Note: the PDK is modified. The flow below ran on ASAP7 with modified .lib files, in which the cells' delays, pin capacitances and power were randomly rescaled. The results are therefore not those of the original ASAP7. The other PDK files (.lef, .gds, wire RC) are unchanged.

<file path="config.mk">
export PLATFORM = asap7
export DESIGN_NAME = xosera_reset_seq_flat
export DESIGN_NICKNAME = d
export VERILOG_FILES = /design/src/rtl/xosera_reset_seq_if.sv /design/src/rtl/xosera_reset_seq.sv /design/src/flat_wrapper.sv
export SDC_FILE = /design/constraint.sdc
export NUM_CORES = 1
export LEC_CHECK = 0
export BUFFER_PORTS_ARGS = -buffer_cell BUFx4_ASAP7_75t_R
export CAP_MARGIN = 0
export CORE_MARGIN = 1
export CORE_UTILIZATION = 30
export CORNER = TC
export CTS_BUF_LIST = BUFx8_ASAP7_75t_R
export CTS_CLUSTER_DIAMETER = 40
export DETAILED_ROUTE_END_ITERATION = 6
export PLACE_DENSITY = 0.55
export SLEW_MARGIN = 20
export SYNTH_ARGS = -nofsm -noshare
export SYNTH_HDL_FRONTEND = slang
export SYNTH_SLANG_ARGS = --single-unit
export TC_NLDM_LIB_FILES = /design/modified/asap7sc7p5t_AO_RVT_TT_nldm_211120.lib /design/modified/asap7sc7p5t_INVBUF_RVT_TT_nldm_220122.lib /design/modified/asap7sc7p5t_OA_RVT_TT_nldm_211120.lib /design/modified/asap7sc7p5t_SIMPLE_RVT_TT_nldm_211120.lib /design/modified/asap7sc7p5t_SEQ_RVT_TT_nldm_220123.lib
</file>
<file path="constraint.sdc">
# times in ps, capacitances in fF
create_clock -name clk -period 240 [get_ports clk]
set_input_delay 36 -clock clk [delete_from_list [all_inputs] [get_ports clk]]
set_output_delay 36 -clock clk [all_outputs]
set_load 1 [all_outputs]
</file>
<file path="src/rtl/xosera_reset_seq_if.sv">
// Board reset pin/output bundle between the pin-side logic and the reset sequencer.
// Latency: none, wires only.
// Backpressure: none, level signals only.
interface xosera_reset_seq_if #(
   parameter int NUM_STAGES = 3
);
   logic                  pll_lock_i;
   logic                  nreset_btn_i;
   logic                  reboot_req_i;
   logic [NUM_STAGES-1:0] rst_o;
   logic                  ready_o;
   logic [1:0]            cause_o;

   // Sequencer side: samples pins, drives staged resets.
   modport slave (
      input  pll_lock_i,
      input  nreset_btn_i,
      input  reboot_req_i,
      output rst_o,
      output ready_o,
      output cause_o
   );

   // Board/top side: drives pins, consumes staged resets.
   modport master (
      output pll_lock_i,
      output nreset_btn_i,
      output reboot_req_i,
      input  rst_o,
      input  ready_o,
      input  cause_o
   );
endinterface

</file>
<file path="src/rtl/xosera_reset_seq.sv">
// Staged board reset sequencer: synchronizes PLL lock and button, debounces release, releases resets in order.
// Latency: 2 cycles pin sync + 1 registered cycle to rst_o; release 2^CNT_WIDTH+1 cycles after conditions settle.
// Backpressure: none; any abort source immediately reasserts every stage.
module xosera_reset_seq #(
   parameter int CNT_WIDTH      = 8,
   parameter int DEBOUNCE_WIDTH = 16,
   parameter int NUM_STAGES     = 3,
   parameter int STAGE_GAP      = 4
) (
   input  logic              clk,
   input  logic              reset,
   xosera_reset_seq_if.slave bus
);

   localparam int GAP_W  = $clog2(STAGE_GAP + 1);
   localparam int IDX_W  = $clog2(NUM_STAGES + 1);
   // Stage index counts releases made inside STAGGER; bit 0 is released on entry.
   localparam int LAST_K = (NUM_STAGES > 1) ? NUM_STAGES - 2 : 0;
   localparam logic [GAP_W-1:0] GAP_LAST = GAP_W'(STAGE_GAP - 1);
   localparam logic [IDX_W-1:0] IDX_LAST = IDX_W'(LAST_K);

   typedef enum logic [1:0] {
      S_HOLD    = 2'd0,
      S_COUNT   = 2'd1,
      S_STAGGER = 2'd2,
      S_RUN     = 2'd3
   } state_t;

   logic                      r_lock_m, r_lock_s;
   logic                      r_btn_m, r_btn_s;
   logic                      r_held;
   logic [DEBOUNCE_WIDTH-1:0] r_deb_cnt;

   state_t                    r_state,     w_state_nxt;
   logic [CNT_WIDTH-1:0]      r_hold_cnt,  w_hold_nxt;
   logic [GAP_W-1:0]          r_gap_cnt,   w_gap_nxt;
   logic [IDX_W-1:0]          r_stage_idx, w_idx_nxt;
   logic [NUM_STAGES-1:0]     r_rst,       w_rst_nxt;
   logic                      r_ready,     w_ready_nxt;
   logic [1:0]                r_cause,     w_cause_nxt;

   logic                      w_held_eff;
   logic                      w_abort;

   // A low btn_s sets held on this edge anyway, so treat it as held now; this keeps button-to-reset at 3 edges.
   assign w_held_eff = r_held | ~r_btn_s;
   assign w_abort    = ~r_lock_s | w_held_eff | bus.reboot_req_i;

   // Two-flop synchronizers; reset makes the PLL look unlocked and the button look pressed.
   always_ff @(posedge clk) begin
      if (reset) begin
         r_lock_m <= 1'b0;
         r_lock_s <= 1'b0;
         r_btn_m  <= 1'b0;
         r_btn_s  <= 1'b0;
      end else begin
         r_lock_m <= bus.pll_lock_i;
         r_lock_s <= r_lock_m;
         r_btn_m  <= bus.nreset_btn_i;
         r_btn_s  <= r_btn_m;
      end
   end

   // Button release debounce: held drops only after 2^DEBOUNCE_WIDTH consecutive high samples.
   always_ff @(posedge clk) begin
      if (reset) begin
         r_held    <= 1'b1;
         r_deb_cnt <= '0;
      end else if (!r_btn_s) begin
         r_held    <= 1'b1;
         r_deb_cnt <= '0;
      end else if (r_held) begin
         if (r_deb_cnt == '1) begin
            r_held    <= 1'b0;
            r_deb_cnt <= '0;
         end else begin
            r_deb_cnt <= r_deb_cnt + DEBOUNCE_WIDTH'(1);
         end
      end
   end

   // Next-state and next-output logic for the HOLD/COUNT/STAGGER/RUN sequence.
   always_comb begin
      w_state_nxt = r_state;
      w_hold_nxt  = r_hold_cnt;
      w_gap_nxt   = r_gap_cnt;
      w_idx_nxt   = r_stage_idx;
      w_rst_nxt   = r_rst;
      w_ready_nxt = r_ready;
      w_cause_nxt = r_cause;

      if (r_state != S_HOLD && w_abort) begin
         w_state_nxt = S_HOLD;
         w_hold_nxt  = '0;
         w_gap_nxt   = '0;
         w_idx_nxt   = '0;
         w_rst_nxt   = '1;
         w_ready_nxt = 1'b0;
         if (!r_lock_s) begin
            w_cause_nxt = 2'd1;
         end else if (w_held_eff) begin
            w_cause_nxt = 2'd2;
         end else begin
            w_cause_nxt = 2'd3;
         end
      end else begin
         case (r_state)
            S_HOLD: begin
               w_hold_nxt  = '0;
               w_gap_nxt   = '0;
               w_idx_nxt   = '0;
               w_rst_nxt   = '1;
               w_ready_nxt = 1'b0;
               if (r_lock_s && !w_held_eff) begin
                  w_state_nxt = S_COUNT;
               end
            end
            S_COUNT: begin
               if (r_hold_cnt == '1) begin
                  w_hold_nxt = '0;
                  w_gap_nxt  = '0;
                  w_idx_nxt  = '0;
                  w_rst_nxt  = r_rst << 1;
                  if (NUM_STAGES == 1) begin
                     w_state_nxt = S_RUN;
                     w_ready_nxt = 1'b1;
                  end else begin
                     w_state_nxt = S_STAGGER;
                  end
               end else begin
                  w_hold_nxt = r_hold_cnt + CNT_WIDTH'(1);
               end
            end
            S_STAGGER: begin
               if (r_gap_cnt == GAP_LAST) begin
                  w_gap_nxt = '0;
                  // Stages release strictly in order, so shifting in a zero clears the next bit.
                  w_rst_nxt = r_rst << 1;
                  if (r_stage_idx == IDX_LAST) begin
                     w_idx_nxt   = '0;
                     w_state_nxt = S_RUN;
                     w_ready_nxt = 1'b1;
                  end else begin
                     w_idx_nxt = r_stage_idx + IDX_W'(1);
                  end
               end else begin
                  w_gap_nxt = r_gap_cnt + GAP_W'(1);
               end
            end
            S_RUN: begin
               w_state_nxt = S_RUN;
            end
            default: begin
               w_state_nxt = S_HOLD;
               w_rst_nxt   = '1;
               w_ready_nxt = 1'b0;
            end
         endcase
      end
   end

   // State, counters and registered outputs; reset forces everything back to power-up HOLD.
   always_ff @(posedge clk) begin
      if (reset) begin
         r_state     <= S_HOLD;
         r_hold_cnt  <= '0;
         r_gap_cnt   <= '0;
         r_stage_idx <= '0;
         r_rst       <= '1;
         r_ready     <= 1'b0;
         r_cause     <= 2'd0;
      end else begin
         r_state     <= w_state_nxt;
         r_hold_cnt  <= w_hold_nxt;
         r_gap_cnt   <= w_gap_nxt;
         r_stage_idx <= w_idx_nxt;
         r_rst       <= w_rst_nxt;
         r_ready     <= w_ready_nxt;
         r_cause     <= w_cause_nxt;
      end
   end

   assign bus.rst_o   = r_rst;
   assign bus.ready_o = r_ready;
   assign bus.cause_o = r_cause;

endmodule

</file>
<file path="src/flat_wrapper.sv">
// flat-port wrapper written by rule: the top's interface ports become plain ports
module xosera_reset_seq_flat 
#(
   parameter int CNT_WIDTH      = 8,
   parameter int DEBOUNCE_WIDTH = 16,
   parameter int NUM_STAGES     = 3,
   parameter int STAGE_GAP      = 4
)
  (clk, reset, bus_pll_lock_i, bus_nreset_btn_i, bus_reboot_req_i, bus_rst_o, bus_ready_o, bus_cause_o);
  xosera_reset_seq_if #(.NUM_STAGES(NUM_STAGES)) bus_i ();
  input  logic clk;
  input  logic reset;
  input wire logic [$bits(bus_i.pll_lock_i)-1:0] bus_pll_lock_i;
  input wire logic [$bits(bus_i.nreset_btn_i)-1:0] bus_nreset_btn_i;
  input wire logic [$bits(bus_i.reboot_req_i)-1:0] bus_reboot_req_i;
  output wire logic [$bits(bus_i.rst_o)-1:0] bus_rst_o;
  output wire logic [$bits(bus_i.ready_o)-1:0] bus_ready_o;
  output wire logic [$bits(bus_i.cause_o)-1:0] bus_cause_o;
  assign bus_i.pll_lock_i = bus_pll_lock_i;
  assign bus_i.nreset_btn_i = bus_nreset_btn_i;
  assign bus_i.reboot_req_i = bus_reboot_req_i;
  assign bus_rst_o = bus_i.rst_o;
  assign bus_ready_o = bus_i.ready_o;
  assign bus_cause_o = bus_i.cause_o;
  xosera_reset_seq #(.CNT_WIDTH(CNT_WIDTH), .DEBOUNCE_WIDTH(DEBOUNCE_WIDTH), .NUM_STAGES(NUM_STAGES), .STAGE_GAP(STAGE_GAP)) u_core (.clk(clk), .reset(reset), .bus(bus_i));
endmodule
</file>
<file path="asap7_excerpts/config.mk">
# From asap7/config.mk (excerpt)
# A value set with ?= is a default, which the design's own settings replace.
export DONT_USE_CELLS          = *x1p*_ASAP7* *xp*_ASAP7*
export DONT_USE_CELLS          += SDF* ICG*
export IO_PLACER_H             ?= M4
export IO_PLACER_V             ?= M5
export PLACE_DENSITY ?= 0.60
export MIN_ROUTING_LAYER       ?= M2
export MIN_CLK_ROUTING_LAYER   ?= M4
export MAX_ROUTING_LAYER       ?= M7
</file>
<file path="asap7_excerpts/tech.lef">
# From asap7/lef/asap7_tech_1x_201209.lef (excerpt)
LAYER M2
  TYPE ROUTING ;
  DIRECTION HORIZONTAL ;
  WIDTH 0.018 ;
  PITCH 0.045 0.036 ;
END M2
LAYER M3
  TYPE ROUTING ;
  DIRECTION VERTICAL ;
  PITCH 0.036 ;
  WIDTH 0.018 ;
END M3
LAYER M4
  TYPE ROUTING ;
  DIRECTION HORIZONTAL ;
  PITCH 0.048 ;
  WIDTH 0.024 ;
END M4
LAYER M5
  TYPE ROUTING ;
  DIRECTION VERTICAL ;
  PITCH 0.048 ;
  WIDTH 0.024 ;
END M5
LAYER M6
  TYPE ROUTING ;
  DIRECTION HORIZONTAL ;
  PITCH 0.064 ;
  WIDTH 0.032 ;
END M6
LAYER M7
  TYPE ROUTING ;
  DIRECTION VERTICAL ;
  PITCH 0.064 ;
  WIDTH 0.032 ;
  TYPE ROUTING ;
  DIRECTION VERTICAL ;
END M7
# From asap7/lef/asap7sc7p5t_28_R_1x_220121a.lef (excerpt)
SITE asap7sc7p5t
  CLASS CORE ;
  SIZE 0.054 BY 0.270 ;
END asap7sc7p5t
</file>
<file path="asap7_excerpts/setRC.tcl">
# From asap7/setRC.tcl (excerpt)
# Resistance in kohm and capacitance in fF, per um of wire. Final timing uses extracted values instead.
set_layer_rc -layer M2 -resistance 4.62311E-02 -capacitance 1.84542E-01
set_layer_rc -layer M3 -resistance 3.63251E-02 -capacitance 1.53955E-01
set_layer_rc -layer M4 -resistance 2.03083E-02 -capacitance 1.89434E-01
set_layer_rc -layer M5 -resistance 1.93005E-02 -capacitance 1.71593E-01
set_layer_rc -layer M6 -resistance 1.18619E-02 -capacitance 1.76146E-01
set_layer_rc -layer M7 -resistance 1.25311E-02 -capacitance 1.47030E-01
set_wire_rc -signal -resistance 3.23151E-02 -capacitance 1.73323E-01
set_wire_rc -clock -resistance 5.13971E-02 -capacitance 1.44549E-01
</file>
<file path="asap7_excerpts/modified/cells.lib">
/* modified .lib: these are not the original PDK's values */
/* An excerpt, not the whole library; the values are the modified ones that the flow read. It holds,
   for a selection of cell families, the type with the most instances after synthesis (run 1). Some
   cells of the worst setup path after layout (run 1) are included. Some of that path's arcs have
   their delay table, with only the index points near the path's slews and loads. Where several
   tables fit an arc's edges, the slowest sets its delay; tables that set no delay on this path are
   left out. Further tables are examples, with their first few index points only. All files have the
   units and conditions of the first. Everything else is left out. */
/* /design/modified/asap7sc7p5t_AO_RVT_TT_nldm_211120.lib (modified) */
library (asap7sc7p5t_AO_RVT_TT_nldm_211120) {
  delay_model : table_lookup;
  capacitive_load_unit (1,ff);
  leakage_power_unit : "1pW";
  time_unit : "1ps";
  voltage_unit : "1V";
  input_threshold_pct_fall : 50;
  input_threshold_pct_rise : 50;
  nom_voltage : 0.7;
  output_threshold_pct_fall : 50;
  output_threshold_pct_rise : 50;
  slew_lower_threshold_pct_fall : 10;
  slew_lower_threshold_pct_rise : 10;
  slew_upper_threshold_pct_fall : 90;
  slew_upper_threshold_pct_rise : 90;
  lu_table_template (delay_template_7x7_x1) {
    variable_1 : input_net_transition;
    variable_2 : total_output_net_capacitance;
  }
  cell (AO211x2_ASAP7_75t_R) {
    area : 0.23328;
    pin (Y) {
      direction : output;
      function : "(A1 * A2) + (B) + (C)";
      timing () {
        related_pin : "B";
        timing_sense : positive_unate;
        timing_type : combinational;
        when : "(A1 * !A2 * !C)";
        cell_rise (delay_template_7x7_x1) {
          index_1 ("40, 80");
          index_2 ("1.44, 2.88");
          values ( \
            "20.6005, 22.7899", \
            "26.4677, 28.7882" \
          );
        }
      }
    }
    pin (A1) {
      direction : input;
      capacitance : 1.11272;
    }
    pin (A2) {
      direction : input;
      capacitance : 1.04844;
    }
    pin (B) {
      direction : input;
      capacitance : 1.00876;
    }
    pin (C) {
      direction : input;
      capacitance : 1.05764;
    }
  }
  cell (AO32x1_ASAP7_75t_R) {
    area : 0.11664;
    leakage_power () {
      value : 143.927;
    }
    pin (Y) {
      direction : output;
      function : "(A1 * A2 * A3) + (B1 * B2)";
    }
    pin (A1) {
      direction : input;
      capacitance : 0.617951;
    }
    pin (A2) {
      direction : input;
      capacitance : 0.512753;
    }
    pin (A3) {
      direction : input;
      capacitance : 0.572352;
    }
    pin (B1) {
      direction : input;
      capacitance : 0.544953;
    }
    pin (B2) {
      direction : input;
      capacitance : 0.493394;
    }
  }
}
/* /design/modified/asap7sc7p5t_INVBUF_RVT_TT_nldm_220122.lib (modified) */
library (asap7sc7p5t_INVBUF_RVT_TT_nldm_211120) {
  lu_table_template (delay_template_7x7_x1) {
    variable_1 : input_net_transition;
    variable_2 : total_output_net_capacitance;
  }
  cell (BUFx2_ASAP7_75t_R) {
    area : 0.0729;
    leakage_power () {
      value : 218.282;
    }
    pin (Y) {
      direction : output;
      function : "A";
      timing () {
        related_pin : "A";
        timing_sense : positive_unate;
        timing_type : combinational;
        cell_rise (delay_template_7x7_x1) {
          index_1 ("5, 10");
          index_2 ("1.44, 2.88, 5.76");
          values ( \
            "9.08372, 10.8622, 14.067", \
            "10.0372, 11.7783, 15.0419" \
          );
        }
      }
    }
    pin (A) {
      direction : input;
      capacitance : 0.502222;
    }
  }
  cell (INVx1_ASAP7_75t_R) {
    area : 0.04374;
    leakage_power () {
      value : 121.246;
    }
    pin (Y) {
      direction : output;
      function : "!A";
      timing () {
        related_pin : "A";
        timing_sense : negative_unate;
        timing_type : combinational;
        cell_rise (delay_template_7x7_x1) {
          index_1 ("40, 80, 160");
          index_2 ("5.76, 11.52, 23.04");
          values ( \
            "21.5794, 33.757, 58.2109", \
            "29.3326, 42.0947, 66.4362", \
            "40.3762, 57.294, 83.1638" \
          );
        }
      }
    }
    pin (A) {
      direction : input;
      capacitance : 0.756312;
    }
  }
}
/* /design/modified/asap7sc7p5t_OA_RVT_TT_nldm_211120.lib (modified) */
library (asap7sc7p5t_OA_RVT_TT_nldm_211120) {
  lu_table_template (delay_template_7x7_x1) {
    variable_1 : input_net_transition;
    variable_2 : total_output_net_capacitance;
  }
  power_lut_template (power_template_7x7_x1) {
    variable_1 : input_transition_time;
    variable_2 : total_output_net_capacitance;
  }
  cell (OA211x2_ASAP7_75t_R) {
    area : 0.11664;
    leakage_power () {
      value : 217.071;
    }
    pin (Y) {
      direction : output;
      function : "(A1 * B * C) + (A2 * B * C)";
      internal_power () {
        related_pin : "C";
        when : "(!A1 * A2 * B)";
        rise_power (power_template_7x7_x1) {
          index_1 ("5, 10");
          index_2 ("1.44, 2.88");
          values ( \
            "0.218941, 0.226133", \
            "0.216648, 0.224002" \
          );
        }
      }
    }
    pin (A1) {
      direction : input;
      capacitance : 0.492973;
    }
    pin (A2) {
      direction : input;
      capacitance : 0.522077;
    }
    pin (B) {
      direction : input;
      capacitance : 0.39775;
    }
    pin (C) {
      direction : input;
      capacitance : 0.408499;
    }
  }
  cell (OA21x2_ASAP7_75t_R) {
    area : 0.10206;
    pin (Y) {
      direction : output;
      function : "(A1 * B) + (A2 * B)";
      timing () {
        related_pin : "A2";
        timing_sense : positive_unate;
        timing_type : combinational;
        cell_rise (delay_template_7x7_x1) {
          index_1 ("5, 10, 20");
          index_2 ("1.44, 2.88");
          values ( \
            "12.703, 14.98", \
            "13.6145, 15.8923", \
            "15.5505, 17.8491" \
          );
        }
      }
    }
    pin (A1) {
      direction : input;
      capacitance : 0.560231;
    }
    pin (A2) {
      direction : input;
      capacitance : 0.59074;
    }
    pin (B) {
      direction : input;
      capacitance : 0.578381;
    }
  }
}
/* /design/modified/asap7sc7p5t_SIMPLE_RVT_TT_nldm_211120.lib (modified) */
library (asap7sc7p5t_SIMPLE_RVT_TT_nldm_211120) {
  lu_table_template (delay_template_7x7_x1) {
    variable_1 : input_net_transition;
    variable_2 : total_output_net_capacitance;
  }
  power_lut_template (power_template_7x7_x1) {
    variable_1 : input_transition_time;
    variable_2 : total_output_net_capacitance;
  }
  cell (AND3x1_ASAP7_75t_R) {
    area : 0.08748;
    leakage_power () {
      value : 173.307;
    }
    pin (Y) {
      direction : output;
      function : "(A * B * C)";
      internal_power () {
        related_pin : "C";
        rise_power (power_template_7x7_x1) {
          index_1 ("5, 10");
          index_2 ("0.72, 1.44");
          values ( \
            "0.101919, 0.106365", \
            "0.0985673, 0.102809" \
          );
        }
      }
    }
    pin (A) {
      direction : input;
      capacitance : 0.524882;
    }
    pin (B) {
      direction : input;
      capacitance : 0.492183;
    }
    pin (C) {
      direction : input;
      capacitance : 0.491538;
    }
  }
  cell (AND5x1_ASAP7_75t_R) {
    area : 0.11664;
    pin (Y) {
      direction : output;
      function : "(A * B * C * D * E)";
      timing () {
        related_pin : "E";
        timing_sense : positive_unate;
        timing_type : combinational;
        cell_rise (delay_template_7x7_x1) {
          index_1 ("5, 10, 20, 40");
          index_2 ("5.76, 11.52");
          values ( \
            "46.0853, 63.9833", \
            "46.8288, 64.7213", \
            "48.0384, 65.9249", \
            "49.9784, 67.879" \
          );
        }
      }
    }
    pin (A) {
      direction : input;
      capacitance : 0.458754;
    }
    pin (B) {
      direction : input;
      capacitance : 0.416219;
    }
    pin (C) {
      direction : input;
      capacitance : 0.415393;
    }
    pin (D) {
      direction : input;
      capacitance : 0.416674;
    }
    pin (E) {
      direction : input;
      capacitance : 0.449471;
    }
  }
  cell (NAND2x1_ASAP7_75t_R) {
    area : 0.08748;
    leakage_power () {
      value : 205.28;
    }
    pin (Y) {
      direction : output;
      function : "(!A) + (!B)";
      timing () {
        related_pin : "A";
        timing_sense : negative_unate;
        timing_type : combinational;
        cell_rise (delay_template_7x7_x1) {
          index_1 ("5, 10");
          index_2 ("0.72, 1.44");
          values ( \
            "7.99037, 10.2728", \
            "9.31123, 11.6686" \
          );
        }
      }
    }
    pin (A) {
      direction : input;
      capacitance : 0.980281;
    }
    pin (B) {
      direction : input;
      capacitance : 0.980428;
    }
  }
  cell (NOR2x1_ASAP7_75t_R) {
    area : 0.08748;
    leakage_power () {
      value : 196.951;
    }
    pin (Y) {
      direction : output;
      function : "(!A * !B)";
      timing () {
        related_pin : "A";
        timing_sense : negative_unate;
        timing_type : combinational;
        cell_rise (delay_template_7x7_x1) {
          index_1 ("5, 10");
          index_2 ("0.72, 1.44, 2.88");
          values ( \
            "6.45732, 8.40936, 12.2549", \
            "7.50346, 9.4709, 13.3364" \
          );
        }
      }
    }
    pin (A) {
      direction : input;
      capacitance : 1.23167;
    }
    pin (B) {
      direction : input;
      capacitance : 1.25113;
    }
  }
  cell (OR4x1_ASAP7_75t_R) {
    area : 0.10206;
    leakage_power () {
      value : 202.525;
    }
    pin (Y) {
      direction : output;
      function : "(A) + (B) + (C) + (D)";
      timing () {
        related_pin : "A";
        timing_sense : positive_unate;
        timing_type : combinational;
        cell_rise (delay_template_7x7_x1) {
          index_1 ("5, 10, 20");
          index_2 ("0.72, 1.44, 2.88");
          values ( \
            "6.74825, 8.2811, 11.1926", \
            "7.5957, 9.1213, 12.0355", \
            "9.05315, 10.5797, 13.4977" \
          );
        }
      }
    }
    pin (A) {
      direction : input;
      capacitance : 0.542519;
    }
    pin (B) {
      direction : input;
      capacitance : 0.502188;
    }
    pin (C) {
      direction : input;
      capacitance : 0.498477;
    }
    pin (D) {
      direction : input;
      capacitance : 0.516181;
    }
  }
  cell (XOR2x2_ASAP7_75t_R) {
    area : 0.16038;
    leakage_power () {
      value : 440.303;
    }
    pin (Y) {
      direction : output;
      function : "(A * !B) + (!A * B)";
      timing () {
        related_pin : "A";
        timing_sense : positive_unate;
        timing_type : combinational;
        when : "!B";
        cell_rise (delay_template_7x7_x1) {
          index_1 ("5, 10");
          index_2 ("1.44, 2.88, 5.76");
          values ( \
            "13.4384, 15.7175, 19.6235", \
            "14.1422, 16.4197, 20.3257" \
          );
        }
      }
    }
    pin (A) {
      direction : input;
      capacitance : 0.84717;
    }
    pin (B) {
      direction : input;
      capacitance : 0.894269;
    }
  }
}
/* /design/modified/asap7sc7p5t_SEQ_RVT_TT_nldm_220123.lib (modified) */
library (asap7sc7p5t_SEQ_RVT_TT_nldm_220123) {
  lu_table_template (delay_template_7x7) {
    variable_1 : input_net_transition;
    variable_2 : total_output_net_capacitance;
  }
  power_lut_template (passive_power_template_7x1) {
    variable_1 : input_transition_time;
  }
  cell (DFFHQNx1_ASAP7_75t_R) {
    area : 0.2916;
    leakage_power () {
      value : 323.929;
    }
    pin (QN) {
      direction : output;
      function : "IQN";
      timing () {
        related_pin : "CLK";
        timing_sense : non_unate;
        timing_type : rising_edge;
        cell_fall (delay_template_7x7) {
          index_1 ("5, 10");
          index_2 ("2.88, 5.76, 11.52");
          values ( \
            "40.0825, 48.5324, 62.5619", \
            "41.2645, 49.7147, 63.7407" \
          );
        }
      }
    }
    pin (CLK) {
      direction : input;
      capacitance : 0.512715;
      internal_power () {
        when : "(!D * !QN)";
        fall_power (passive_power_template_7x1) {
          index_1 ("5, 10, 20");
          values ( \
            "0.550884, 0.547589, 0.541926" \
          );
        }
      }
    }
    pin (D) {
      direction : input;
      capacitance : 0.603528;
    }
    ff (IQN,IQNN) {
      clocked_on : "CLK";
      next_state : "!D";
    }
  }
}
</file>
# results with the modified .lib
## Cells and area after synthesis (run 1), for the excerpt's cell types

Instances and area:

| library cell | count | area (µm²) |
|---|---|---|
| DFFHQNx1 | 42 | 12.247 |
| AND3x1 | 22 | 1.925 |
| INVx1 | 21 | 0.919 |
| NAND2x1 | 13 | 1.137 |
| OR4x1 | 12 | 1.225 |
| OA211x2 | 11 | 1.283 |
| NOR2x1 | 9 | 0.787 |
| OA21x2 | 7 | 0.714 |
| BUFx2 | 7 | 0.510 |
| XOR2x2 | 6 | 0.962 |
| AND5x1 | 3 | 0.350 |
| AO32x1 | 3 | 0.350 |
| AO211x2 | 1 | 0.233 |
| other types (16) | 55 | 5.861 |
| total | 212 | 28.504 |

## Worst setup path after layout (run 1), arc by arc

Extracted parasitics: loads include the wires, and delays are computed at the effective capacitance, not at the whole load.

| launch | value |
|---|---|
| path kind | register to register |
| launch clock arrival | 24.4 ps |

Arcs:

| library cell | timing arc | edge in and out | wire delay to the input (ps) | slew at the input (ps) | fanout | load (fF) | cell delay (ps) | arrival at the output (ps) |
|---|---|---|---|---|---|---|---|---|
| DFFHQNx1 | CLK to QN | rise to fall | 0.0 | 9.4 | 12 | 9.75 | 58.9 | 83.3 |
| INVx1 | A to Y | fall to rise | 0.9 | 56.6 | 12 | 7.90 | 29.2 | 113.4 |
| AO211x2 | B to Y | rise to rise | 0.3 | 43.3 | 4 | 2.30 | 22.3 | 136.0 |
| AND5x1 | E to Y | rise to rise | 0.2 | 10.4 | 1 | 0.70 | 31.1 | 167.4 |
| OA21x2 | A2 to Y | rise to rise | 0.1 | 13.1 | 1 | 0.72 | 13.1 | 180.5 |

| end of the path | value |
|---|---|
| arrival time | 180.5 ps |
| required time | 257.3 ps |
| slack | 76.7 ps |

# results with the modified .lib
==> results of run 1 <==
## logic make-up (layout without fill, tap and decap cells)
group	count (synthesis)	in the layout	share of synthesized area, %
AO/OA/AOI/OAI	37	37	15.6
buffers and inverters	32	40	6.65
AND/OR/NAND/NOR	94	94	30.8
XOR/XNOR	7	7	3.94
flip-flops	42	42	43.0
## synthesized netlist by cell type
master | count | share of area, %
INVx1 | 21 | 3.2
AND3x2 | 1 | 0.36
OAI21x1 | 10 | 4.1
OA21x2 | 7 | 2.5
AO211x2 | 1 | 0.82
OA211x2 | 11 | 4.5
BUFx3 | 2 | 0.61
AO221x1 | 1 | 0.51
AO32x1 | 3 | 1.2
OR4x1 | 12 | 4.3
BUFx6f | 2 | 1.0
XOR2x2 | 6 | 3.4
AND4x1 | 2 | 0.72
OR4x2 | 1 | 0.41
AO31x2 | 1 | 0.82
AO21x1 | 1 | 0.31
OR2x2 | 4 | 1.2
NOR3x1 | 2 | 1.1
XNOR2x2 | 1 | 0.56
AND3x1 | 22 | 6.8
NOR2x1 | 9 | 2.8
AND2x2 | 11 | 3.4
BUFx2 | 7 | 1.8
AOI21x1 | 2 | 0.82
OR3x1 | 11 | 3.4
AND5x1 | 3 | 1.2
OR5x1 | 3 | 1.2
NAND2x1 | 13 | 4.0
DFFHQNx1 | 42 | 43
## worst max path at each step
stage,startpoint,slack (ps),cells past startpoint,to
after floorplan,u_core.r_hold_cnt[6],105,4,u_core.bus.rst_o[1]
after global placement,u_core.r_state[0],79,4,u_core.r_stage_idx[0]
after detailed placement,u_core.r_state[0],79,4,u_core.r_stage_idx[0]
after CTS,u_core.r_state[0],77,4,u_core.r_stage_idx[0]
after global routing,u_core.r_state[0],72,4,u_core.r_stage_idx[0]
final,u_core.r_state[0],77,4,u_core.r_stage_idx[0]
## state kept, by name, indices dropped and copies added (netlist names)
register / flops
u_core.bus.cause_o: 2
u_core.bus.ready_o: 1
u_core.bus.rst_o: 3
u_core.r_btn_m: 1
u_core.r_btn_s: 1
u_core.r_deb_cnt: 16
u_core.r_gap_cnt: 3
u_core.r_held: 1
u_core.r_hold_cnt: 8
u_core.r_lock_m: 1
u_core.r_lock_s: 1
u_core.r_stage_idx: 2
u_core.r_state: 2
## stage by stage
stage | power [W] | utilization [%] | instances | area (µm²) | setup slack, ps
floorplan | 0.000212 | - | 212 | 28.5 | 105
global placement | 0.000215 | 33.4 | 282 | 30.7 | 79.3
detailed placement | 0.000215 | 33.4 | 282 | 30.7 | 78.5
CTS | 0.000378 | 34.6 | 290 | 31.7 | 77.1
global route | 0.000384 | 34.6 | 290 | 31.7 | 72.0
finish | 0.000375 | 34.6 | 290 | 31.7 | 76.7
## layout by cell type (no fill, tap or decap), types with 3 or more instances in the layout
master	n
AND2x2	11
AND3x1	22
AND5x1	3
AO32x1	3
BUFx4	10
BUFx8	5
DFFHQNx1	42
INVx1	22
NAND2x1	13
NOR2x1	9
OA211x2	11
OA21x2	7
OAI21x1	10
OR2x2	4
OR3x1	11
OR4x1	12
OR5x1	3
XOR2x2	6
## power groups by stage
| stage | registers [W] | clock network (W) | logic, W |
|---|---|---|---|
| after floorplan | 0.000208 | 0 | 0.00000475 |
| after global placement | 0.000208 | 0 | 0.00000688 |
| after detailed placement | 0.000208 | 0 | 0.00000691 |
| after CTS | 0.000203 | 0.000168 | 0.00000693 |
| after global routing | 0.000203 | 0.000173 | 0.00000722 |
| final | 0.000203 | 0.000165 | 0.00000680 |
## final cells by class
type                    instances  share of cell area [%]
clock buffers                   5                    2.76
multi-input cells             138                    45.2
inverters                      21                    2.89
repair buffers                 11                    3.49
clock inverters                 3                   0.597
flip-flops and latches         42                    38.6
well taps                      70                    6.43
## layer usage
layer	global-route usage, %	part of all wire (%)
M6	0	0
M5	1.15	1.6
M2	9.75	46
M7	0	0
M3	7.65	46
M4	1.55	5.8
==> results.sh, run 1 <==
export IMPL_status="complete, no violations"
export IMPL_clk_latency_ps=25
export IMPL_holdPathStages=2
export IMPL_port_buffers=10
export IMPL_wl_m2_um=198
export IMPL_required_ps=257
export IMPL_comb_power_share_pct=1.8
export IMPL_multi_input_area_um2=14.4
export IMPL_num_rows=35
export IMPL_ys_warn_count=1
export IMPL_hpwl_um=308
export IMPL_switchingPower_w=0.0000801
export IMPL_ys_seq_area_share_pct=43.0
export IMPL_die_y_um=11.7
export IMPL_cts_root_buf="BUFx8"
export IMPL_fin_crit_ps=163
export IMPL_worst_slew_pin_slew_ps=78.1
export IMPL_drt_wl_total_um=433
export IMPL_coreArea_um2=91.9
export IMPL_via_count=1768
export IMPL_cts_setup_buffers=0
export IMPL_syn_num_nets=217
export IMPL_powerDensity_mw_per_mm2=11800
export IMPL_setup_viol=0
export IMPL_p_sw_share_pct=21.4
export IMPL_rsz0062_at_grt="no"
export IMPL_crit_buf_inv=1
export IMPL_wl_per_cell_um=1.49
export IMPL_hold_violations=0
export IMPL_max_freq_mhz=6120
export IMPL_cts_path_max_buffers=2
export IMPL_crit_arrival_ps=181
export IMPL_m4_length_um=25
export IMPL_hold_class="input port to flop"
export IMPL_r2r_slack_ps=77
export IMPL_r2r_start="u_core.r_state[0]"
export IMPL_critical_path_top_delay_family="flip-flops"
export IMPL_io_pins=11
export IMPL_start_util_pct=31.0
export IMPL_first_pass_iters=4
export IMPL_worst_setup_path_start_kind="flop"
export IMPL_drtIter0Drc=56
export IMPL_ys_ff_latch=42
export IMPL_drv_slew=0
export IMPL_syn_area_per_cell_um2=0.134
export IMPL_fin_crit_sh_pct=68.0
export IMPL_r2r_end="u_core.r_stage_idx[0]"
export IMPL_die_area_um2=138
export IMPL_clk_pin_slew_ps=10
export IMPL_ys_types=29
export IMPL_cpMaxStageDelayCell="DFFHQNx1"
export IMPL_cts_max_level=2
export IMPL_gp_congestion=0.510
export IMPL_worstRegToRegCells=4
export IMPL_p_int_w=0.000295
export IMPL_power_frac_seq_pct=54.3
export IMPL_diodes=0
export IMPL_slew_headroom_pct=75.6
export IMPL_synthToLayoutAreaGrowth_pct=11.4
export IMPL_drive_above_1_share_pct=28.2
export IMPL_hold_start="reset"
export IMPL_cts_tree="built"
export IMPL_cts_inserted_buffers=5
export IMPL_grt_overflow_total=0
export IMPL_max_cap_violations=0
export IMPL_syn_inst=212
export IMPL_whs_ps=19.9
export IMPL_nFillCells=442
export IMPL_route_m3_wl_um=201
export IMPL_vias_per_cell=6.10
export IMPL_hold_end="u_core.r_lock_s"
export IMPL_irDropWorstVdd_mv=3.57
export IMPL_path_cells="INVx1 > AO211x2 > AND5x1 > OA21x2"
export IMPL_grt_usage_pct=4.10
export IMPL_critPathMaxStageDelay_ps=59
export IMPL_cp_max_fo=12
export IMPL_grt_start_max_net_pins=18
export IMPL_synth_cell_area_um2=28.5
export IMPL_tns_ps=0
export IMPL_grt_pass1_wl_um=754
export IMPL_cts_resized=0
export IMPL_clkPwrFrac_pct=43.9
export IMPL_grt_pass1_vias=1699
export IMPL_fin_worst_skew_ps=1.80
export IMPL_cts_hold_buf=0
export IMPL_seqCellArea_um2=12.2
export IMPL_drc=0
export IMPL_fin_nets=224
export IMPL_worst_setup_path_end_kind="flop"
export IMPL_p_leak_nw=47.3
export IMPL_detail_route_antenna_nets=0
export IMPL_cts_sinks=42
export IMPL_die_w_um=11.7
export IMPL_criticalPathCategory="flop to flop"
Note: power is estimated with default switching activity, not from simulation.
==> inputs of run 2 (changes only) <==
--- a/config.mk
+++ b/config.mk
@@ -5,6 +5,7 @@
 export SDC_FILE = /design/constraint.sdc
 export NUM_CORES = 1
 export LEC_CHECK = 0
+export ABC_AREA = 1
 export BUFFER_PORTS_ARGS = -buffer_cell BUFx4_ASAP7_75t_R
 export CAP_MARGIN = 0
 export CORE_MARGIN = 1
==> constraint.sdc (replaced) <==
# times in ps, capacitances in fF
create_clock -name clk -period 160 [get_ports clk]
set_input_delay 24 -clock clk [delete_from_list [all_inputs] [get_ports clk]]
set_output_delay 24 -clock clk [all_outputs]
set_load 1 [all_outputs]
# results with the modified .lib
==> run 2 against run 1 <==
  * Total power up 55%
  * Worst hold slack worse by 9.7 ps
  * Final cell count up 5.9%
  * Clock skew down 0.10 ps
  * Synthesized cell count up 2.4%
  * Core utilization up 1.1 points
  * Critical path type unchanged
  * Highest routed layer unchanged
==> results.sh, run 2 <==
export IMPL_irDropWorstVdd_mv=5.33
export IMPL_gp_congestion=0.517
export IMPL_grt_start_max_net_pins=14
export IMPL_setup_viol=0
export IMPL_diodes=0
export IMPL_cts_max_level=2
export IMPL_ys_warn_count=1
export IMPL_synthTopCellsByArea="DFFHQNx1 43%, OR3x1 6.5%, NAND2x1 5.6%, AOI21x1 5.0%, NOR2x1 4.6%"
export IMPL_ys_ff_latch=42
export IMPL_required_ps=178
export IMPL_critPathMaxStageDelay_ps=36
export IMPL_mostFrequentLayoutCell="DFFHQNx1"
export IMPL_port_buffers=10
export IMPL_slew_headroom_pct=84.3
export IMPL_crit_arrival_ps=158
export IMPL_wl_m2_um=212
export IMPL_largest_reg_flops=16
export IMPL_grt_overflow_total=0
export IMPL_fin_crit_sh_pct=87.5
export IMPL_fin_worst_skew_ps=1.70
export IMPL_cts_path_max_buffers=2
export IMPL_synth_main_ff_cell="DFFHQNx1"
export IMPL_whs_ps=10.2
export IMPL_worst_setup_path_start_kind="flop"
export IMPL_syn_area_per_cell_um2=0.130
export IMPL_detail_route_antenna_nets=0
export IMPL_hold_class="input port to flop"
export IMPL_synth_top_area_share_pct=43.4
export IMPL_tns_ps=0
export IMPL_syn_num_nets=222
export IMPL_rsz0062_at_grt="no"
export IMPL_fin_nets=241
export IMPL_critical_path_top_delay_family="simple AND/OR/NAND/NOR gates"
export IMPL_clk_pin_slew_ps=9
export IMPL_cts_sinks=42
export IMPL_p_leak_nw=51.8
export IMPL_io_pins=11
export IMPL_worst_slew_pin_slew_ps=50.4
export IMPL_coreArea_um2=91.3
export IMPL_cts_tree="built"
export IMPL_powerDensity_mw_per_mm2=17800
export IMPL_clk_latency_ps=25
export IMPL_max_cap_violations=0
export IMPL_drtIter0Drc=19
export IMPL_synth_most_common_cell="DFFHQNx1"
export IMPL_yosysTopAreaCell="DFFHQNx1"
export IMPL_criticalPathCategory="flop to flop"
export IMPL_crit_buf_inv=2
export IMPL_synth_cell_area_um2=28.2
export IMPL_path_cells="BUFx3 > INVx3 > OR3x2 > OAI21x1 > NAND2x1 > OAI21x1 > OR2x6"
export IMPL_final_cell_mix="42 x DFFHQNx1, 23 x INVx1, 21 x OR3x1"
export IMPL_cp_common_cell="OAI21x1"
export IMPL_die_area_um2=137
export IMPL_max_freq_mhz=7140
export IMPL_ys_types=31
export IMPL_cts_resized=0
export IMPL_ys_async_sr_fraction_pct=0
export IMPL_cts_hold_buf=0
export IMPL_via_count=1777
export IMPL_synthToLayoutAreaGrowth_pct=15.3
export IMPL_syn_inst=217
export IMPL_hold_violations=0
export IMPL_ys_seq_area_share_pct=43.4
export IMPL_cts_root_buf="BUFx8"
export IMPL_hpwl_um=341
export IMPL_m4_length_um=22
export IMPL_grt_pass1_vias=1707
export IMPL_status="complete, no violations"
export IMPL_synth_commonest_cells="42 x DFFHQNx1, 22 x INVx1, 21 x OR3x1, 18 x NAND2x1, 15 x NOR2x1"
export IMPL_cts_setup_buffers=0
export IMPL_wl_per_cell_um=1.42
export IMPL_cts_inserted_buffers=5
export IMPL_drc=0
export IMPL_grt_pass1_wl_um=760
export IMPL_grt_usage_pct=4.25
export IMPL_worst_setup_path_end_kind="flop"
export IMPL_start_util_pct=30.9
export IMPL_largest_register="u_core.r_deb_cnt"
export IMPL_cpMaxStageDelayCell="DFFHQNx1"
export IMPL_first_pass_iters=2
export IMPL_fin_crit_ps=140
export IMPL_drive_above_1_share_pct=27.0
export IMPL_die_w_um=11.7
export IMPL_drt_wl_total_um=435
export IMPL_largestRegisters="u_core.r_deb_cnt x16, u_core.r_hold_cnt x8"
export IMPL_route_m3_wl_um=188
export IMPL_drv_slew=0
export IMPL_cp_max_fo=8
export IMPL_die_y_um=11.7
export IMPL_num_rows=35
export IMPL_vias_per_cell=5.79
run 2: changes by cell type in the layout (fill, tap and decap cells not counted), moves of 9 or more:
cell / previous run / this run
AO21x1: 1 / 10
AOI21x1: 2 / 12
OA211x2: 11 / 0
OR3x1: 11 / 21
AND3x1: 22 / 11
run 2: routing by layer:
| layer | share of wire [%] | vias to the layer above | GRT usage, % |
|---|---|---|---|
| M4 | 5.1 | 13 | 1.41 |
| M7 | 0 | - | 0 |
| M5 | 2.5 | 0 | 1.49 |
| M3 | 43 | 52 | 7.49 |
| M6 | 0 | 0 | 0 |
| M1 | - | 763 | - |
| M2 | 49 | 949 | 10.5 |
run 2: area by class of cell:
class,count,area (µm²)
Timing Repair Buffer,17,1.63
Inverter,27,1.30
Multi-Input combinational cell,143,14.2
Tap cell,70,2.04
Clock buffer,6,1.05
Clock inverter,2,0.102
Fill cell,447,58.8
Sequential cell,42,12.2
run 2: kinds of logic (layout without fill, tap and decap cells):
| kind of cell | after synthesis | in the layout | synth area share [%] |
|---|---|---|---|
| buffers and inverters | 32 | 52 | 6.35 |
| AOI/OAI and AO/OA | 48 | 48 | 18.5 |
| xor gates and xnor gates | 1 | 1 | 0.568 |
| and+or+nand+nor | 94 | 94 | 31.2 |
| DFF | 42 | 42 | 43.4 |
run 2: through the flow:
step | cells | setup WS (ps) | cell area, µm² | total power (W) | utilization, %
after global placement | 299 | 23.1 | 31.4 | 0.000325 | 34.4
after detailed placement | 299 | 20.4 | 31.4 | 0.000325 | 34.4
final | 307 | 20.0 | 32.6 | 0.000580 | 35.7
after global routing | 307 | 12.5 | 32.6 | 0.000594 | 35.7
after floorplan | 217 | 22.5 | 28.2 | 0.000321 | -
after CTS | 307 | 19.4 | 32.6 | 0.000585 | 35.7
run 2: final timing paths:
check / depth (start not counted) / slack, ps / startpoint / endpoint
setup reg to reg: 7 / 20 / u_core.r_state[1] / u_core.bus.rst_o[2]
hold reg to reg: 1 / 33 / u_core.r_btn_m / u_core.r_btn_s
hold / removal: 2 / 10 / reset / u_core.bus.cause_o[1]
setup / recovery: 7 / 20 / u_core.r_state[1] / u_core.bus.rst_o[2]
run 2: power breakdown:
part | leakage, nW | switching (W) | total, W | internal (W)
clock network | 2.47 | 0.000108 | 0.000261 | 0.000153
registers | 12.9 | 0.00000131 | 0.000305 | 0.000304
logic | 36.3 | 0.00000739 | 0.0000135 | 0.00000612
total | 51.8 | 0.000117 | 0.000580 | 0.000463
run 2: worst register-to-register path, stage by stage, from the launching register on:
cell and delay, ps:
DFFHQNx1 36, BUFx3 14, INVx3 7, OR3x2 21, OAI21x1 19, NAND2x1 17
OAI21x1 10, OR2x6 10
==> inputs of run 3 (changes only) <==
--- a/config.mk
+++ b/config.mk
@@ -6,12 +6,12 @@
 export NUM_CORES = 1
 export LEC_CHECK = 0
 export ABC_AREA = 1
+export ABC_CLOCK_PERIOD_IN_PS = 160
 export BUFFER_PORTS_ARGS = -buffer_cell BUFx4_ASAP7_75t_R
 export CAP_MARGIN = 0
 export CORE_MARGIN = 1
 export CORE_UTILIZATION = 30
 export CORNER = TC
-export CTS_BUF_LIST = BUFx8_ASAP7_75t_R
 export CTS_CLUSTER_DIAMETER = 40
 export DETAILED_ROUTE_END_ITERATION = 6
 export PLACE_DENSITY = 0.55
# results with the modified .lib
==> run 3 against run 2 <==
  * Clock skew increased by 1.6 ps
  * Global-route usage about the same
  * Critical endpoint unchanged
  * Worst setup slack worse by 3.4 ps
  * Worst hold slack worse by 4.6 ps
  * Final cell count did not move
  * Critical path type unchanged
  * Largest power group unchanged
  * Final area shrank 1.6%
  * Sequential share of layout area increased by 0.60 points
  * Maximum frequency decreased by 2.3%
==> results.sh, run 3 (synthesized netlist as in run 2, its figures left out) <==
export IMPL_irDropWorstVdd_mv=3.59
export IMPL_start_util_pct=30.9
export IMPL_multi_input_area_um2=14.2
export IMPL_fin_cells=307
export IMPL_crit_arrival_ps=164
export IMPL_clk_latency_ps=28
export IMPL_fin_worst_skew_ps=3.28
export IMPL_setup_viol=0
export IMPL_max_cap_violations=0
export IMPL_cts_hold_buf=0
export IMPL_grt_usage_pct=4.24
export IMPL_placed_cell_area_um2=31.4
export IMPL_die_y_um=11.7
export IMPL_drive_above_1_share_pct=27.4
export IMPL_drt_wl_total_um=433
export IMPL_rsz0062_at_grt="no"
export IMPL_wl_per_cell_um=1.41
export IMPL_worst_setup_path_start_kind="flop"
export IMPL_status="complete, no violations"
export IMPL_synthToLayoutAreaGrowth_pct=13.5
export IMPL_fin_util_pct=35.1
export IMPL_p_total_w=0.000483
export IMPL_cts_max_level=2
export IMPL_cts_inserted_buffers=5
export IMPL_tns_ps=0
export IMPL_cts_path_max_buffers=2
export IMPL_p_leak_nw=50.4
export IMPL_gp_congestion=0.517
export IMPL_clk_pin_slew_ps=21
export IMPL_seqCellArea_um2=12.2
export IMPL_hpwl_um=341
export IMPL_largest_reg_flops=16
export IMPL_cts_root_buf="BUFx2"
export IMPL_io_pins=11
export IMPL_first_pass_iters=2
export IMPL_grt_start_max_net_pins=14
export IMPL_num_rows=35
export IMPL_die_w_um=11.7
export IMPL_powerDensity_mw_per_mm2=15100
export IMPL_drv_slew=0
export IMPL_cts_tree="built"
export IMPL_die_area_um2=137
export IMPL_drc=0
export IMPL_largestRegisters="u_core.r_deb_cnt x16, u_core.r_hold_cnt x8"
export IMPL_coreArea_um2=91.3
export IMPL_required_ps=180
export IMPL_cp_max_fo=8
export IMPL_hold_violations=0
export IMPL_via_count=1774
export IMPL_cts_setup_buffers=0
export IMPL_grt_pass1_wl_um=758
export IMPL_diodes=0
export IMPL_fin_nets=241
export IMPL_final_cell_mix="42 x DFFHQNx1, 22 x INVx1, 21 x OR3x1"
export IMPL_dp_cells=299
export IMPL_detail_route_antenna_nets=0
export IMPL_fin_crit_ps=143
export IMPL_cts_resized=0
export IMPL_stdcell_area_um2=32.1
export IMPL_slew_headroom_pct=84.5
export IMPL_grt_overflow_total=0
export IMPL_fin_crit_sh_pct=89.6
export IMPL_worst_setup_path_end_kind="flop"
export IMPL_hold_class="input port to flop"
export IMPL_criticalPathCategory="flop to flop"
export IMPL_drtIter0Drc=14
export IMPL_grt_pass1_vias=1698
export IMPL_mostFrequentLayoutCell="DFFHQNx1"
export IMPL_cts_sinks=42
export IMPL_largest_register="u_core.r_deb_cnt"
export IMPL_nFillCells=447
export IMPL_max_freq_mhz=6970
export IMPL_worst_slew_pin_slew_ps=49.7
export IMPL_port_buffers=10
export IMPL_vias_per_cell=5.78
==> run 3: worst max-delay path: stages, from the launching register on <==
cell and delay, ps:
DFFHQNx1 38, BUFx3 13, INVx3 7, OR3x2 20, OAI21x1 18, NAND2x1 17
OAI21x1 10, OR2x6 10
==> run 3: worst paths after layout <==
check,from,end,slack [ps],cells after the start
setup / recovery,u_core.r_state[1],u_core.bus.rst_o[2],17,7
hold / removal,reset,u_core.bus.cause_o[1],6,2
setup reg to reg,u_core.r_state[1],u_core.bus.rst_o[2],17,7
hold reg to reg,u_core.r_btn_m,u_core.r_btn_s,32,1
==> run 3: area by class of cell <==
class                   count  share of cell area (%)
inverters                  27                    4.05
flip-flops and latches     42                    38.2
multi-input cells         143                    44.3
well taps                  70                    6.37
repair buffers             17                    5.09
clock buffers               7                    1.82
clock inverters             1                   0.182
==> run 3: metrics by stage <==
| step | setup WS, ps | hold WS [ps] |
|---|---|---|
| floorplan | 22.5 | 29.9 |
| global placement | 23.1 | 32.5 |
| detailed placement | 20.4 | 32.8 |
| CTS | 16.2 | 4.80 |
| global route | 8.53 | 3.77 |
| finish | 16.6 | 5.54 |
==> run 3: per-layer routing <==
layer  global-route usage, %  wire, µm  up-vias
M2                      10.5       209      949
M1                         -         -      763
M7                         0         0        -
M4                      1.50        23       12
M3                      7.49       189       50
M5                      1.40        10        0
M6                         0         0        0
==> run 3: where the power goes <==
group          switching [W]  total (W)  internal [W]
clock               0.000104   0.000170     0.0000661
combinational     0.00000732  0.0000135    0.00000612
sequential        0.00000132   0.000300      0.000298
